===== src/rtl/gyr_pkg.sv =====
// Shared definitions for the gyrator trim controller and its helpers.
//   - gyr_state_e : calibration FSM state encoding
//   - GYR_*       : default bank geometry and timing
//   - gyr_idx_w   : index width for an n-entry selector (never below 1)
package gyr_pkg;

    typedef enum logic [2:0] {
        S_IDLE,
        S_SCAN,
        S_TRIAL,
        S_SETTLE,
        S_DECIDE,
        S_DONE
    } gyr_state_e;

    localparam int GYR_NCH      = 4;
    localparam int GYR_TW       = 6;
    localparam int GYR_SETTLE   = 16;
    localparam int GYR_TRIM_RST = 1 << (GYR_TW - 1);

    function automatic int gyr_idx_w(input int n);
        return (n > 1) ? $clog2(n) : 1;
    endfunction

endpackage


===== src/rtl/gyr_cmp_sync.sv =====
// Two-flop synchroniser for an asynchronous comparator output.
//   clk_i : sampling clock
//   rst_i : asynchronous active-high reset, clears both flops
//   d_i   : asynchronous input
//   q_o   : synchronised output (two clock latency)
module gyr_cmp_sync (
    input  logic clk_i,
    input  logic rst_i,
    input  logic d_i,
    output logic q_o
);

    logic meta_q;
    logic sync_q;

    always_ff @(posedge clk_i or posedge rst_i) begin
        if (rst_i) begin
            meta_q <= 1'b0;
            sync_q <= 1'b0;
        end else begin
            meta_q <= d_i;
            sync_q <= meta_q;
        end
    end

    assign q_o = sync_q;

endmodule


===== src/rtl/gyrator_trim_sar.sv =====
// Successive-approximation gm trim controller for a bank of gyrator channels.
//   wb_clk_i / wb_rst_i   : clock, asynchronous active-high reset
//   start_i, abort_i      : sweep start pulse, sweep abort level
//   ch_mask_i             : channels to calibrate, captured at start
//   cmp_i                 : async comparator, 1 = gm too high
//   wr_en_i/wr_ch_i/wr_data_i : manual trim write (IDLE only)
//   trim_o                : packed trim codes, channel c at [c*TW +: TW]
//   cur_ch_o, cal_en_o    : comparator mux select and path enable
//   busy_o, done_o        : sweep active, end-of-sweep pulse
//
// state  | meaning
// IDLE   | waiting for start, manual writes accepted
// SCAN   | find next masked channel at or above idx
// TRIAL  | set the bit under test, load settle timer
// SETTLE | wait for analog path and comparator sync
// DECIDE | keep or drop the bit, step to next bit/channel
// DONE   | one-cycle done pulse
module gyrator_trim_sar
    import gyr_pkg::*;
#(
    parameter int NCH      = GYR_NCH,
    parameter int TW       = GYR_TW,
    parameter int SETTLE   = GYR_SETTLE,
    parameter int TRIM_RST = 1 << (TW - 1)
) (
    input  logic                      wb_clk_i,
    input  logic                      wb_rst_i,
    input  logic                      start_i,
    input  logic                      abort_i,
    input  logic [NCH-1:0]            ch_mask_i,
    input  logic                      cmp_i,
    input  logic                      wr_en_i,
    input  logic [gyr_idx_w(NCH)-1:0] wr_ch_i,
    input  logic [TW-1:0]             wr_data_i,
    output logic [NCH*TW-1:0]         trim_o,
    output logic [gyr_idx_w(NCH)-1:0] cur_ch_o,
    output logic                      cal_en_o,
    output logic                      busy_o,
    output logic                      done_o
);

    localparam int CW   = gyr_idx_w(NCH);
    localparam int BW   = gyr_idx_w(TW);
    localparam int CNTW = gyr_idx_w(SETTLE);

    gyr_state_e                state_q;
    logic [NCH-1:0][TW-1:0]    trim_q;
    logic [NCH-1:0]            mask_q;
    logic [CW:0]               idx_q;    // one extra bit so idx can reach NCH
    logic [CW-1:0]             cur_ch_q;
    logic [BW-1:0]             bit_q;
    logic [CNTW-1:0]           cnt_q;
    logic [TW-1:0]             bak_q;
    logic                      cal_en_q;
    logic                      busy_q;
    logic                      done_q;
    logic                      cmp_s;

    logic                      scan_hit_d;
    logic [CW-1:0]             scan_ch_d;

    gyr_cmp_sync u_cmp_sync (
        .clk_i (wb_clk_i),
        .rst_i (wb_rst_i),
        .d_i   (cmp_i),
        .q_o   (cmp_s)
    );

    // Lowest masked channel at or above idx; descending loop so the lowest wins.
    always_comb begin
        scan_hit_d = 1'b0;
        scan_ch_d  = '0;
        for (int c = NCH - 1; c >= 0; c--) begin
            if (mask_q[c] && (c >= int'(idx_q))) begin
                scan_hit_d = 1'b1;
                scan_ch_d  = CW'(c);
            end
        end
    end

    always_ff @(posedge wb_clk_i or posedge wb_rst_i) begin
        if (wb_rst_i) begin
            state_q  <= S_IDLE;
            for (int c = 0; c < NCH; c++) trim_q[c] <= TW'(TRIM_RST);
            mask_q   <= '0;
            idx_q    <= '0;
            cur_ch_q <= '0;
            bit_q    <= '0;
            cnt_q    <= '0;
            bak_q    <= '0;
            cal_en_q <= 1'b0;
            busy_q   <= 1'b0;
            done_q   <= 1'b0;
        end else begin
            done_q <= 1'b0;
            if (state_q != S_IDLE && abort_i) begin
                // Only a channel mid-search holds a partial code worth undoing.
                if (state_q inside {S_TRIAL, S_SETTLE, S_DECIDE})
                    trim_q[cur_ch_q] <= bak_q;
                state_q  <= S_IDLE;
                busy_q   <= 1'b0;
                cal_en_q <= 1'b0;
            end else begin
                case (state_q)
                    S_IDLE: begin
                        if (wr_en_i && (int'(wr_ch_i) < NCH))
                            trim_q[wr_ch_i] <= wr_data_i;
                        if (start_i && !abort_i) begin
                            mask_q  <= ch_mask_i;
                            idx_q   <= '0;
                            busy_q  <= 1'b1;
                            state_q <= S_SCAN;
                        end
                    end
                    S_SCAN: begin
                        if (scan_hit_d) begin
                            cur_ch_q          <= scan_ch_d;
                            bak_q             <= trim_q[scan_ch_d];
                            trim_q[scan_ch_d] <= '0;
                            bit_q             <= BW'(TW - 1);
                            cal_en_q          <= 1'b1;
                            state_q           <= S_TRIAL;
                        end else begin
                            done_q  <= 1'b1;
                            state_q <= S_DONE;
                        end
                    end
                    S_TRIAL: begin
                        trim_q[cur_ch_q][bit_q] <= 1'b1;
                        cnt_q                   <= CNTW'(SETTLE - 1);
                        state_q                 <= S_SETTLE;
                    end
                    S_SETTLE: begin
                        if (cnt_q == '0) state_q <= S_DECIDE;
                        else             cnt_q   <= cnt_q - 1'b1;
                    end
                    S_DECIDE: begin
                        if (cmp_s) trim_q[cur_ch_q][bit_q] <= 1'b0;
                        if (bit_q != '0) begin
                            bit_q   <= bit_q - 1'b1;
                            state_q <= S_TRIAL;
                        end else begin
                            // Past the last channel idx becomes NCH and SCAN finds nothing.
                            idx_q    <= {1'b0, cur_ch_q} + (CW + 1)'(1);
                            cal_en_q <= 1'b0;
                            state_q  <= S_SCAN;
                        end
                    end
                    S_DONE: begin
                        busy_q  <= 1'b0;
                        state_q <= S_IDLE;
                    end
                    default: state_q <= S_IDLE;
                endcase
            end
        end
    end

    assign trim_o   = trim_q;
    assign cur_ch_o = cur_ch_q;
    assign cal_en_o = cal_en_q;
    assign busy_o   = busy_q;
    assign done_o   = done_q;

endmodule


===== config.mk =====
export PLATFORM = ihp-sg13g2
export DESIGN_NAME = gyrator_trim_sar
export DESIGN_NICKNAME = d
export VERILOG_FILES = /design/src/rtl/gyr_pkg.sv /design/src/rtl/gyr_cmp_sync.sv /design/src/rtl/gyrator_trim_sar.sv
export SDC_FILE = /design/constraint.sdc
export NUM_CORES = 1
export LEC_CHECK = 0
export BUFFER_PORTS_ARGS = -buffer_cell sg13g2_buf_2
export CAP_MARGIN = 10
export CORE_MARGIN = 20
export CORE_UTILIZATION = 30
export CTS_CLUSTER_DIAMETER = 40
export DETAILED_ROUTE_END_ITERATION = 10
export PLACE_DENSITY_LB_ADDON = 0.15
export SLEW_MARGIN = 20
export SYNTH_ARGS = -nofsm -noshare
export SYNTH_HDL_FRONTEND = slang
export SYNTH_SLANG_ARGS = --single-unit

===== constraint.sdc =====
create_clock -name wb_clk_i -period 3.9 [get_ports wb_clk_i]
set_input_delay 0.195 -clock wb_clk_i [delete_from_list [all_inputs] [get_ports wb_clk_i]]
set_output_delay 0.195 -clock wb_clk_i [all_outputs]
set_load 0.1 [all_outputs]

==> results of run 1 <==
metal layers:
metal	track usage, %	vias up	share of wire [%]	wire [µm]
Metal1	-	2008	-	-
Metal2	15.7	1963	47	9300
Metal3	11.9	137	48	9500
Metal4	0.218	5	4.4	871
Metal5	0	-	0.21	42
registers in the layout, indices dropped and copies added, names as in the netlist:
signal             cells
cur_ch_o               2
bak_q                  6
bit_q                  3
mask_q                 4
state_q                3
cnt_q                  4
done_o                 1
u_cmp_sync.q_o         1
cal_en_o               1
trim_o                24
busy_o                 1
u_cmp_sync.meta_q      1
idx_q                  3
worst max path at each step:
stage / from / to / slack, ps / depth (start not counted)
finish: state_q[0] / trim_o[6] / 1930 / 9
global route: state_q[0] / trim_o[1] / 1720 / 9
CTS: state_q[0] / trim_o[6] / 1960 / 9
detailed placement: state_q[0] / trim_o[6] / 1970 / 9
global placement: idx_q[0] / trim_o[8] / 2010 / 6
floorplan: cur_ch_o[0] / trim_o[22] / 2390 / 8
layout by cell type, fill, tap and decap left out, types with 2 or more instances in the layout:
cell type | netlist | final
dfrbpq_1 | 54 | 54
o21ai_1 | 74 | 74
or3_1 | 4 | 4
nor2_1 | 24 | 24
nor3_2 | 2 | 2
buf_8 | 3 | 9
nand2_1 | 40 | 40
or2_1 | 12 | 12
and4_1 | 5 | 5
a21oi_1 | 49 | 49
and3_1 | 5 | 5
buf_1 | 25 | 36
nand3_1 | 38 | 38
a221oi_1 | 8 | 8
a21o_1 | 15 | 15
inv_1 | 33 | 35
nand2b_1 | 14 | 14
and2_1 | 9 | 9
nand3b_1 | 3 | 3
nand4_1 | 8 | 8
inv_4 | 2 | 2
mux2_1 | 22 | 22
nor3_1 | 19 | 19
buf_2 | 9 | 46
a22oi_1 | 27 | 27
nor2b_1 | 13 | 13
synthesized netlist by cell type (2+ instances only):
library cell and number:
nor3_1 19, nand3_1 38, and2_1 9, nand4_1 8, and3_1 5, and4_1 5
buf_1 25, a221oi_1 8, or2_1 12, dfrbpq_1 54, inv_4 2, nor2_1 24
o21ai_1 74, nand2_1 40, a21o_1 15, inv_1 33, buf_2 9, nand2b_1 14
nand3b_1 3, mux2_1 22, nor3_2 2, buf_4 13, buf_8 3, or3_1 4
a21oi_1 49, nor2b_1 13, a22oi_1 27
per-stage QoR:
step	std cells	instance area (µm²)	utilization (%)
CTS	578	7680	32.7
detailed placement	567	7460	31.7
finish	578	7680	32.7
floorplan	535	7300	-
global placement	567	7460	31.7
global route	578	7680	32.7
worst max-delay path, cell delays in order (launching register included):
cell,delay [ps]
dfrbpq_1,180
buf_1,140
buf_1,170
or2_1,180
a221oi_1,320
or2_1,150
nand4_1,310
buf_1,220
a21oi_1,110
a22oi_1,70
cell families (layout without fill, tap and decap cells):
logic type,after synthesis,after routing
mux,22,22
xor+xnor,1,1
simple gates,200,200
buf+inv,85,128
flops,54,54
compound gates,173,173
power groups by stage:
stage	logic (mW)	registers, mW	clock network (mW)
after detailed placement	1.33	1.17	0
final	1.34	1.16	0.323
after global placement	1.33	1.17	0
after floorplan	0.705	1.49	0
after CTS	1.33	1.16	0.331
after global routing	1.44	1.18	0.351
area by class of cell:
| class | instances | area, µm² | area share, % |
|---|---|---|---|
| Clock buffer | 9 | 212 | 2.76 |
| Timing Repair Buffer | 82 | 679 | 8.83 |
| Multi-Input combinational cell | 396 | 3940 | 51.2 |
| Sequential cell | 54 | 2650 | 34.4 |
| Inverter | 35 | 201 | 2.62 |
| Clock inverter | 2 | 10.9 | 0.142 |
==> flow_metrics.env, run 1 <==
export IMPL_outcome="finished clean"
export IMPL_reg2reg_to="trim_o[6]"
export IMPL_antenna_left=0
export IMPL_regToRegSetupSlack_ps=1930
export IMPL_relSlewSlack_pct=72.4
export IMPL_die_x_um=196
export IMPL_worstPathMaxFanout=8
export IMPL_syn_mean_instance_area_um2=13.7
export IMPL_via_per_inst=7.12
export IMPL_synth_xor_area_share_pct=0.199
export IMPL_vdd_ir_drop_max_mv=5.44
export IMPL_yosysSeqAreaShare_pct=36.2
export IMPL_yosys_most_used_dff="dfrbpq_1"
export IMPL_whs_path_depth=1
export IMPL_worstRegToRegCells=9
export IMPL_die_h_um=196
export IMPL_hold_path_startpoint="cmp_i"
export IMPL_portBuffers=46
export IMPL_dr_pass1_iters=5
export IMPL_wire_per_inst_um=34.1
export IMPL_row_count=40
export IMPL_ctsResizeCount=0
export IMPL_finalNetCount=596
export IMPL_dp_hpwl_mm=15.8
export IMPL_swShare_pct=44.1
export IMPL_worstPathRequired_ps=3960
export IMPL_hold_class="primary input to flip-flop"
export IMPL_rsz0062_at_grt="false"
export IMPL_synth_seq_cells=54
export IMPL_fin_crit_ps=1970
export IMPL_clock_sinks=54
export IMPL_die_area_um2=38400
export IMPL_path_class="flip-flop to flip-flop"
export IMPL_initial_core_util_pct=31.1
export IMPL_drt_iter0_markers=257
export IMPL_min_to="u_cmp_sync.meta_q"
export IMPL_ys_types=32
export IMPL_antenna_found_initial=0
export IMPL_clk_latency_ps=190
export IMPL_synth_area_leaders="dfrbpq_1 36%, o21ai_1 9.2%, a21oi_1 6.1%"
export IMPL_grt_first_pass_wirelength_mm=29.4
export IMPL_via_count=4113
export IMPL_yosysWarnings=1
export IMPL_path_clk_slew_ps=30
export IMPL_tap_cells=0
export IMPL_finClkSkew_ps=6.56
export IMPL_yosys_area_top_type="dfrbpq_1"
export IMPL_cts_buffers=9
export IMPL_cts_hold_buf=0
export IMPL_drv_fanout=0
export IMPL_gp_congestion=0.499
export IMPL_tightest_slew_ps=693
export IMPL_p_int_mw=1.57
export IMPL_overflow=0
export IMPL_synth_comb_area_leader="simple AND/OR/NAND/NOR gates"
export IMPL_setup_viol=0
export IMPL_grt_max_degree=9
export IMPL_synthMuxAreaShare_pct=5.47
export IMPL_drc_errors=0
export IMPL_mappedNetlistArea_um2=7300
export IMPL_totalWireLength_mm=19.7
export IMPL_htree_num_levels=3
export IMPL_seq_power_share_pct=41.1
export IMPL_syn2layout_area_growth_pct=5.19
export IMPL_synth_nets=553
export IMPL_dp_slack_ps=1970
export IMPL_grt_use_total_pct=6.85
export IMPL_power_density_nw_per_um2=366
export IMPL_arrival_ps=2030
export IMPL_num_io_pins=47
export IMPL_p_switching_mw=1.24
export IMPL_setup_tns_ps=0
export IMPL_drv_cap=0
export IMPL_fmaxAchievable_mhz=507
export IMPL_leakage_nw=1020
export IMPL_pwr_share_comb_pct=47.5
export IMPL_num_antenna_cells=0
export IMPL_fillers=1591
export IMPL_synth_top_area_share_pct=36.2
export IMPL_design_core_area_um2=23500
export IMPL_endpoint_kind="flip-flop"
export IMPL_clockBufferDepth=2
export IMPL_cts_setup_buffers=0
export IMPL_cts_root_buf="buf_8"
export IMPL_synthSimpleGateAreaFrac_pct=24.7
export IMPL_synth_compound_gate_area_share_pct=23.5
export IMPL_postSynthCellCount=535
export IMPL_drive_gt1_share_pct=10.7
export IMPL_fin_hold_ws_ps=95.8
export IMPL_reg2reg_from="state_q[0]"
export IMPL_power_share_clock_pct=11.5
export IMPL_period_share_pct=50.6
export IMPL_grt_pass1_vias=4131
export IMPL_slew_viol_final=0
export IMPL_cts_tree="built"
export IMPL_worst_slack_ps=1930
export IMPL_start_kind="flip-flop"
export IMPL_power_mw=2.81
export IMPL_hold_violations=0
(Power assumes the default switching activity.)
==> run 2, diff against run 1 <==
Settings changed: ABC_AREA set to 1.
Clock period 3.9 ns to 1.7 ns, I/O delays scaled along.
==> run 2 against run 1 <==
Net effect: worst hold slack lost 16 ps; via count did not move; sequential power is 140% higher; combinational power grew to 3.3 times the previous value; wire length shrank 5.2%; synthesized area down 0.52%; global-route usage down 0.17 points; clock skew shrank 4.0 ps; sequential cell count is the same; utilization is 1.2 points higher; sequential share of layout area down 1.1 points; critical path type unchanged.
==> flow_metrics.env, run 2 <==
export IMPL_outcome="finished clean"
export IMPL_finalNetCount=699
export IMPL_worstPathMaxFanout=8
export IMPL_totalWireLength_mm=18.7
export IMPL_cts_setup_buffers=0
export IMPL_cp_slowest_cell="dfrbpq_1"
export IMPL_rsz0062_at_grt="false"
export IMPL_setup_tns_ps=0
export IMPL_path_clk_slew_ps=30
export IMPL_dr_wl_metal3_mm=8.85
export IMPL_postSynthCellCount=610
export IMPL_grt_use_total_pct=6.68
export IMPL_drive_gt1_share_pct=15.3
export IMPL_p_switching_mw=3.92
export IMPL_final_cells=681
export IMPL_wl_metal4_um=566
export IMPL_clock_sinks=54
export IMPL_synth_seq_cells=54
export IMPL_vdd_ir_drop_max_mv=14.0
export IMPL_dr_pass1_iters=4
export IMPL_grt_first_pass_wirelength_mm=28.6
export IMPL_power_density_nw_per_um2=1010
export IMPL_seqCellArea_um2=2650
export IMPL_endpoint_kind="flip-flop"
export IMPL_synth_top_area_share_pct=36.4
export IMPL_layout_commonest_cell="nand2_1"
export IMPL_die_h_um=196
export IMPL_setup_viol=0
export IMPL_ys_types=27
export IMPL_via_count=4113
export IMPL_cts_tree="built"
export IMPL_seq_power_share_pct=35.5
export IMPL_worstPathRequired_ps=1770
export IMPL_crit_buf_inv=3
export IMPL_place_inst=669
export IMPL_clk_latency_ps=180
export IMPL_htree_num_levels=3
export IMPL_syn_mean_instance_area_um2=11.9
export IMPL_leakage_nw=985
export IMPL_num_io_pins=47
export IMPL_drv_cap=0
export IMPL_p_int_mw=4.06
export IMPL_slew_viol_final=0
export IMPL_hold_class="primary input to flip-flop"
export IMPL_synth_most_common_cell="nand2_1"
export IMPL_final_cell_mix="162 x nand2_1, 75 x nor2_1, 71 x inv_1, 58 x a21oi_1, 55 x o21ai_1"
export IMPL_relSlewSlack_pct=85.9
export IMPL_period_share_pct=88.2
export IMPL_clockBufferDepth=2
export IMPL_num_antenna_cells=0
export IMPL_syn2layout_area_growth_pct=9.19
export IMPL_swShare_pct=49.1
export IMPL_wire_per_inst_um=27.4
export IMPL_largest_reg_flops=24
export IMPL_gp_congestion=0.508
export IMPL_tightest_slew_ps=354
export IMPL_start_kind="flip-flop"
export IMPL_design_core_area_um2=23400
export IMPL_finClkSkew_ps=2.53
export IMPL_fmaxAchievable_mhz=667
export IMPL_path_delay_family="simple AND/OR/NAND/NOR gates"
export IMPL_yosys_most_used_dff="dfrbpq_1"
export IMPL_antenna_left=0
export IMPL_fin_crit_ps=1500
export IMPL_mappedNetlistArea_um2=7270
export IMPL_synth_area_leaders="dfrbpq_1 36%, nand2_1 16%, nor2_1 7.6%"
export IMPL_die_area_um2=38300
export IMPL_multi_input_area_um2=3850
export IMPL_synthTopCellsByCount="162 x nand2_1, 76 x nor2_1, 69 x inv_1"
export IMPL_synth_nets=628
export IMPL_arrival_ps=1570
export IMPL_antenna_found_initial=0
export IMPL_die_x_um=196
export IMPL_drv_fanout=0
export IMPL_path_class="flip-flop to flip-flop"
export IMPL_yosysWarnings=1
export IMPL_yosys_area_top_type="dfrbpq_1"
export IMPL_critPathMostFrequentCell="nor2_2"
export IMPL_cts_root_buf="buf_8"
export IMPL_row_count=40
export IMPL_stdcell_area_um2=7930
export IMPL_tap_cells=0
export IMPL_routedLengthmetal2_mm=9.27
export IMPL_portBuffers=46
export IMPL_fillers=1648
export IMPL_crit_chain="nor2_2, inv_4, nor2_2, nor2_2, inv_8, buf_2, nor2_2, a21oi_2, nor2_2, nand3_1, nand2_1"
export IMPL_power_share_clock_pct=8.9
export IMPL_yosysSeqAreaShare_pct=36.4
export IMPL_grt_pass1_vias=4199
export IMPL_overflow=0
export IMPL_drt_iter0_markers=209
export IMPL_place_area_um2=7690
export IMPL_grt_max_degree=9
export IMPL_hold_violations=0
export IMPL_cts_buffers=9
export IMPL_slowest_delay_ps=270
export IMPL_via_per_inst=6.04
export IMPL_drc_errors=0
export IMPL_initial_core_util_pct=31.0
export IMPL_dp_hpwl_mm=15.5
export IMPL_pwr_share_comb_pct=55.6
-- run 2: area by class of cell --
cell class,instances,share of cell area [%]
timing repair buffer,82,9.54
sequential,54,33.3
clock inverter,2,0.137
clock buffer,9,2.68
inverter,79,5.83
multi-input combinational,455,48.5
-- run 2: timing repair --
item | CTS | global route
hold buffers | 1 | 0
resized for setup | 0 | 1
setup endpoints to repair | 0 | 3
endpoints found under the hold margin | 1 | 0
-- run 2: cells by family after synthesis --
family	count (synthesis)	share of synthesized area, %
AO/OA/AOI/OAI	124	16.0
XOR/XNOR	1	0.200
buffers and inverters	101	10.7
flip-flops	54	36.4
multiplexers	3	0.749
AND/OR/NAND/NOR	327	35.9
-- run 2: tightest hold or removal path: stages --
cell and delay (ps):
buf_2 50, nor2_1 30, a21oi_1 30
-- run 2: worst paths after layout --
path                                   start             end  slack, ps  depth (start not counted)
max                               state_q[0]      trim_o[11]        200                         11
max reg2reg                       state_q[0]      trim_o[11]        200                         11
max in group asynchronous           wb_rst_i       trim_o[4]        950                          4
min reg2reg                u_cmp_sync.meta_q  u_cmp_sync.q_o        190                          0
min                             ch_mask_i[1]       mask_q[1]         80                          3
min in group asynchronous           wb_rst_i      trim_o[17]        130                          2
-- run 2: metal layers --
layer / track usage [%] / part of all wire, % / up-vias
Metal1: - / - / 2139
Metal4: 0 / 3.0 / 0
Metal2: 15.8 / 50 / 1885
Metal3: 11.4 / 47 / 89
Metal5: 0 / 0 / -
-- run 2: power groups by stage --
stage / clock, mW / combinational (mW) / sequential (mW)
finish: 0.711 / 4.44 / 2.84
global route: 0.780 / 4.88 / 2.91
CTS: 0.732 / 4.45 / 2.85
detailed placement: 0 / 4.43 / 2.87
global placement: 0 / 4.46 / 2.87
floorplan: 0 / 2.51 / 3.65
-- run 2: through the flow --
stage	hold WS, ps	utilization (%)	setup slack, ps	total power [mW]
after floorplan	117	-	317	6.17
after global placement	177	32.8	158	7.33
after detailed placement	177	32.8	151	7.30
after CTS	61.7	33.8	129	8.04
after global routing	71.7	33.8	79.6	8.57
final	79.5	33.8	200	7.99
==> run 3, diff against run 2 <==
Settings changed: CORE_UTILIZATION 30 to 54.
==> run 3 against run 2 <==
Net effect: wire length is 11% lower; clock power decreased by 32%; power decreased by 5.0%; sequential cell count is the same; worst setup slack got worse by 29 ps; via count is 3.4% higher; utilization up 27 points; clock-buffer cell count unchanged; sequential share of layout area increased by 0.69 points; combinational power decreased by 3%; first-iteration DRC count up 46%.
==> flow_metrics.env, run 3 (synthesis results as in run 2) <==
export IMPL_outcome="finished clean"
export IMPL_relSlewSlack_pct=82.7
export IMPL_drt_iter0_markers=306
export IMPL_clk_latency_ps=240
export IMPL_via_count=4253
export IMPL_final_cell_mix="162 x nand2_1, 76 x nor2_1, 71 x inv_1, 58 x a21oi_1, 55 x o21ai_1"
export IMPL_leakage_nw=333
export IMPL_setup_viol=0
export IMPL_num_io_pins=47
export IMPL_dp_slack_ps=216
export IMPL_worstPathRequired_ps=1810
export IMPL_hold_class="primary input to flip-flop"
export IMPL_layout_commonest_cell="nand2_1"
export IMPL_vdd_ir_drop_max_mv=13.6
export IMPL_cts_root_buf="buf_4"
export IMPL_drv_fanout=0
export IMPL_die_x_um=156
export IMPL_worstPathMaxFanout=8
export IMPL_period_share_pct=89.9
export IMPL_worst_slack_ps=171
export IMPL_endpoint_kind="flip-flop"
export IMPL_cts_buffers=9
export IMPL_num_antenna_cells=0
export IMPL_htree_num_levels=3
export IMPL_cts_tree="built"
export IMPL_die_h_um=156
export IMPL_path_class="flip-flop to flip-flop"
export IMPL_min_to="mask_q[1]"
export IMPL_gp_congestion=0.488
export IMPL_totalWireLength_mm=16.7
export IMPL_drc_errors=0
export IMPL_fmaxAchievable_mhz=654
export IMPL_wire_per_inst_um=24.6
export IMPL_design_core_area_um2=12700
export IMPL_row_count=29
export IMPL_die_area_um2=24300
export IMPL_power_density_nw_per_um2=977
export IMPL_syn2layout_area_growth_pct=6.97
export IMPL_finClkSkew_ps=11.9
export IMPL_via_per_inst=6.26
export IMPL_grt_pass1_vias=3975
export IMPL_grt_first_pass_wirelength_mm=25.7
export IMPL_drive_gt1_share_pct=14.6
export IMPL_grt_use_total_pct=9.46
export IMPL_whs_path_depth=3
export IMPL_finalNetCount=697
export IMPL_antenna_found_initial=0
export IMPL_grt_max_degree=9
export IMPL_fin_hold_ws_ps=19.5
export IMPL_clock_sinks=54
export IMPL_tightest_slew_ps=433
export IMPL_clockBufferDepth=2
export IMPL_rsz0062_at_grt="false"
export IMPL_largest_reg_flops=24
export IMPL_arrival_ps=1640
export IMPL_regToRegSetupSlack_ps=170
export IMPL_start_kind="flip-flop"
export IMPL_worstRegToRegCells=11
export IMPL_fin_crit_ps=1530
export IMPL_hold_path_startpoint="ch_mask_i[1]"
export IMPL_path_clk_slew_ps=50
export IMPL_dr_pass1_iters=4
export IMPL_reg2reg_to="trim_o[21]"
export IMPL_tap_cells=0
export IMPL_slew_viol_final=0
export IMPL_final_cells=679
export IMPL_portBuffers=46
export IMPL_place_inst=667
export IMPL_drv_cap=0
export IMPL_hold_violations=0
export IMPL_setup_tns_ps=0
export IMPL_reg2reg_from="state_q[0]"
export IMPL_dp_hpwl_mm=13.3
export IMPL_overflow=0
export IMPL_initial_core_util_pct=57.3
export IMPL_antenna_left=0
run 3: changes by cell type in the layout (fill, tap and decap cells not counted):
cell	before	now
buf_1	27	29
buf_2	49	50
buf_4	2	9
buf_8	12	0
nor2_1	75	76
nor2_2	12	11
run 3: cell type report:
class / instances / area, µm²
fill: 733 / 4910
multi-input combinational: 455 / 3840
sequential: 54 / 2650
timing repair buffer: 80 / 680
clock inverter: 2 / 10.9
clock buffer: 9 / 131
inverter: 79 / 463
run 3: worst max-delay path by stage:
stage          slack, ps        start    endpoint  depth (start not counted)
5_1_grt               60   state_q[0]  trim_o[21]                         11
3_3_place_gp         300   state_q[0]  trim_o[18]                         11
2_1_floorplan        320  cur_ch_o[0]  trim_o[10]                          8
4_1_cts              190   state_q[0]  trim_o[21]                         11
6_report             170   state_q[0]  trim_o[21]                         11
3_5_place_dp         220   state_q[0]  trim_o[20]                         11
run 3: critical path: stages, from the launching register on:
cell and delay (ps):
dfrbpq_1 270, nor2_2 110, inv_4 50, nor2_2 50, nor2_2 210, inv_8 70, buf_1 130, nor2_1 120
a21oi_2 110, nor2_2 150, nor2_1 60, a21oi_1 70
run 3: power by group:
part	total, mW	internal, mW	switching [mW]
sequential	2.81	2.48	0.323
combinational	4.30	1.09	3.21
clock	0.483	0.199	0.283
run 3: routing by layer:
| metal | share of wire [%] | routed length, µm | global-route usage, % |
|---|---|---|---|
| Metal2 | 48 | 8010 | 23.5 |
| Metal3 | 46 | 7700 | 15.3 |
| Metal4 | 5.9 | 989 | 0 |
| Metal5 | 0.036 | 6 | 0 |
run 3: metrics by stage:
| step | util [%] | area (µm²) | power [mW] |
|---|---|---|---|
| global placement | 60.1 | 7620 | 7.00 |
| floorplan | - | 7270 | 6.17 |
| detailed placement | 60.1 | 7620 | 7.06 |
| CTS | 61.3 | 7770 | 7.55 |
| finish | 61.3 | 7770 | 7.59 |
| global route | 61.3 | 7770 | 8.05 |
run 3: repair_timing:
item                                   CTS  global route
hold buffers                             1             0
endpoints found under the hold margin    1             0
setup buffers                            0             0
gates resized for setup                  0             0
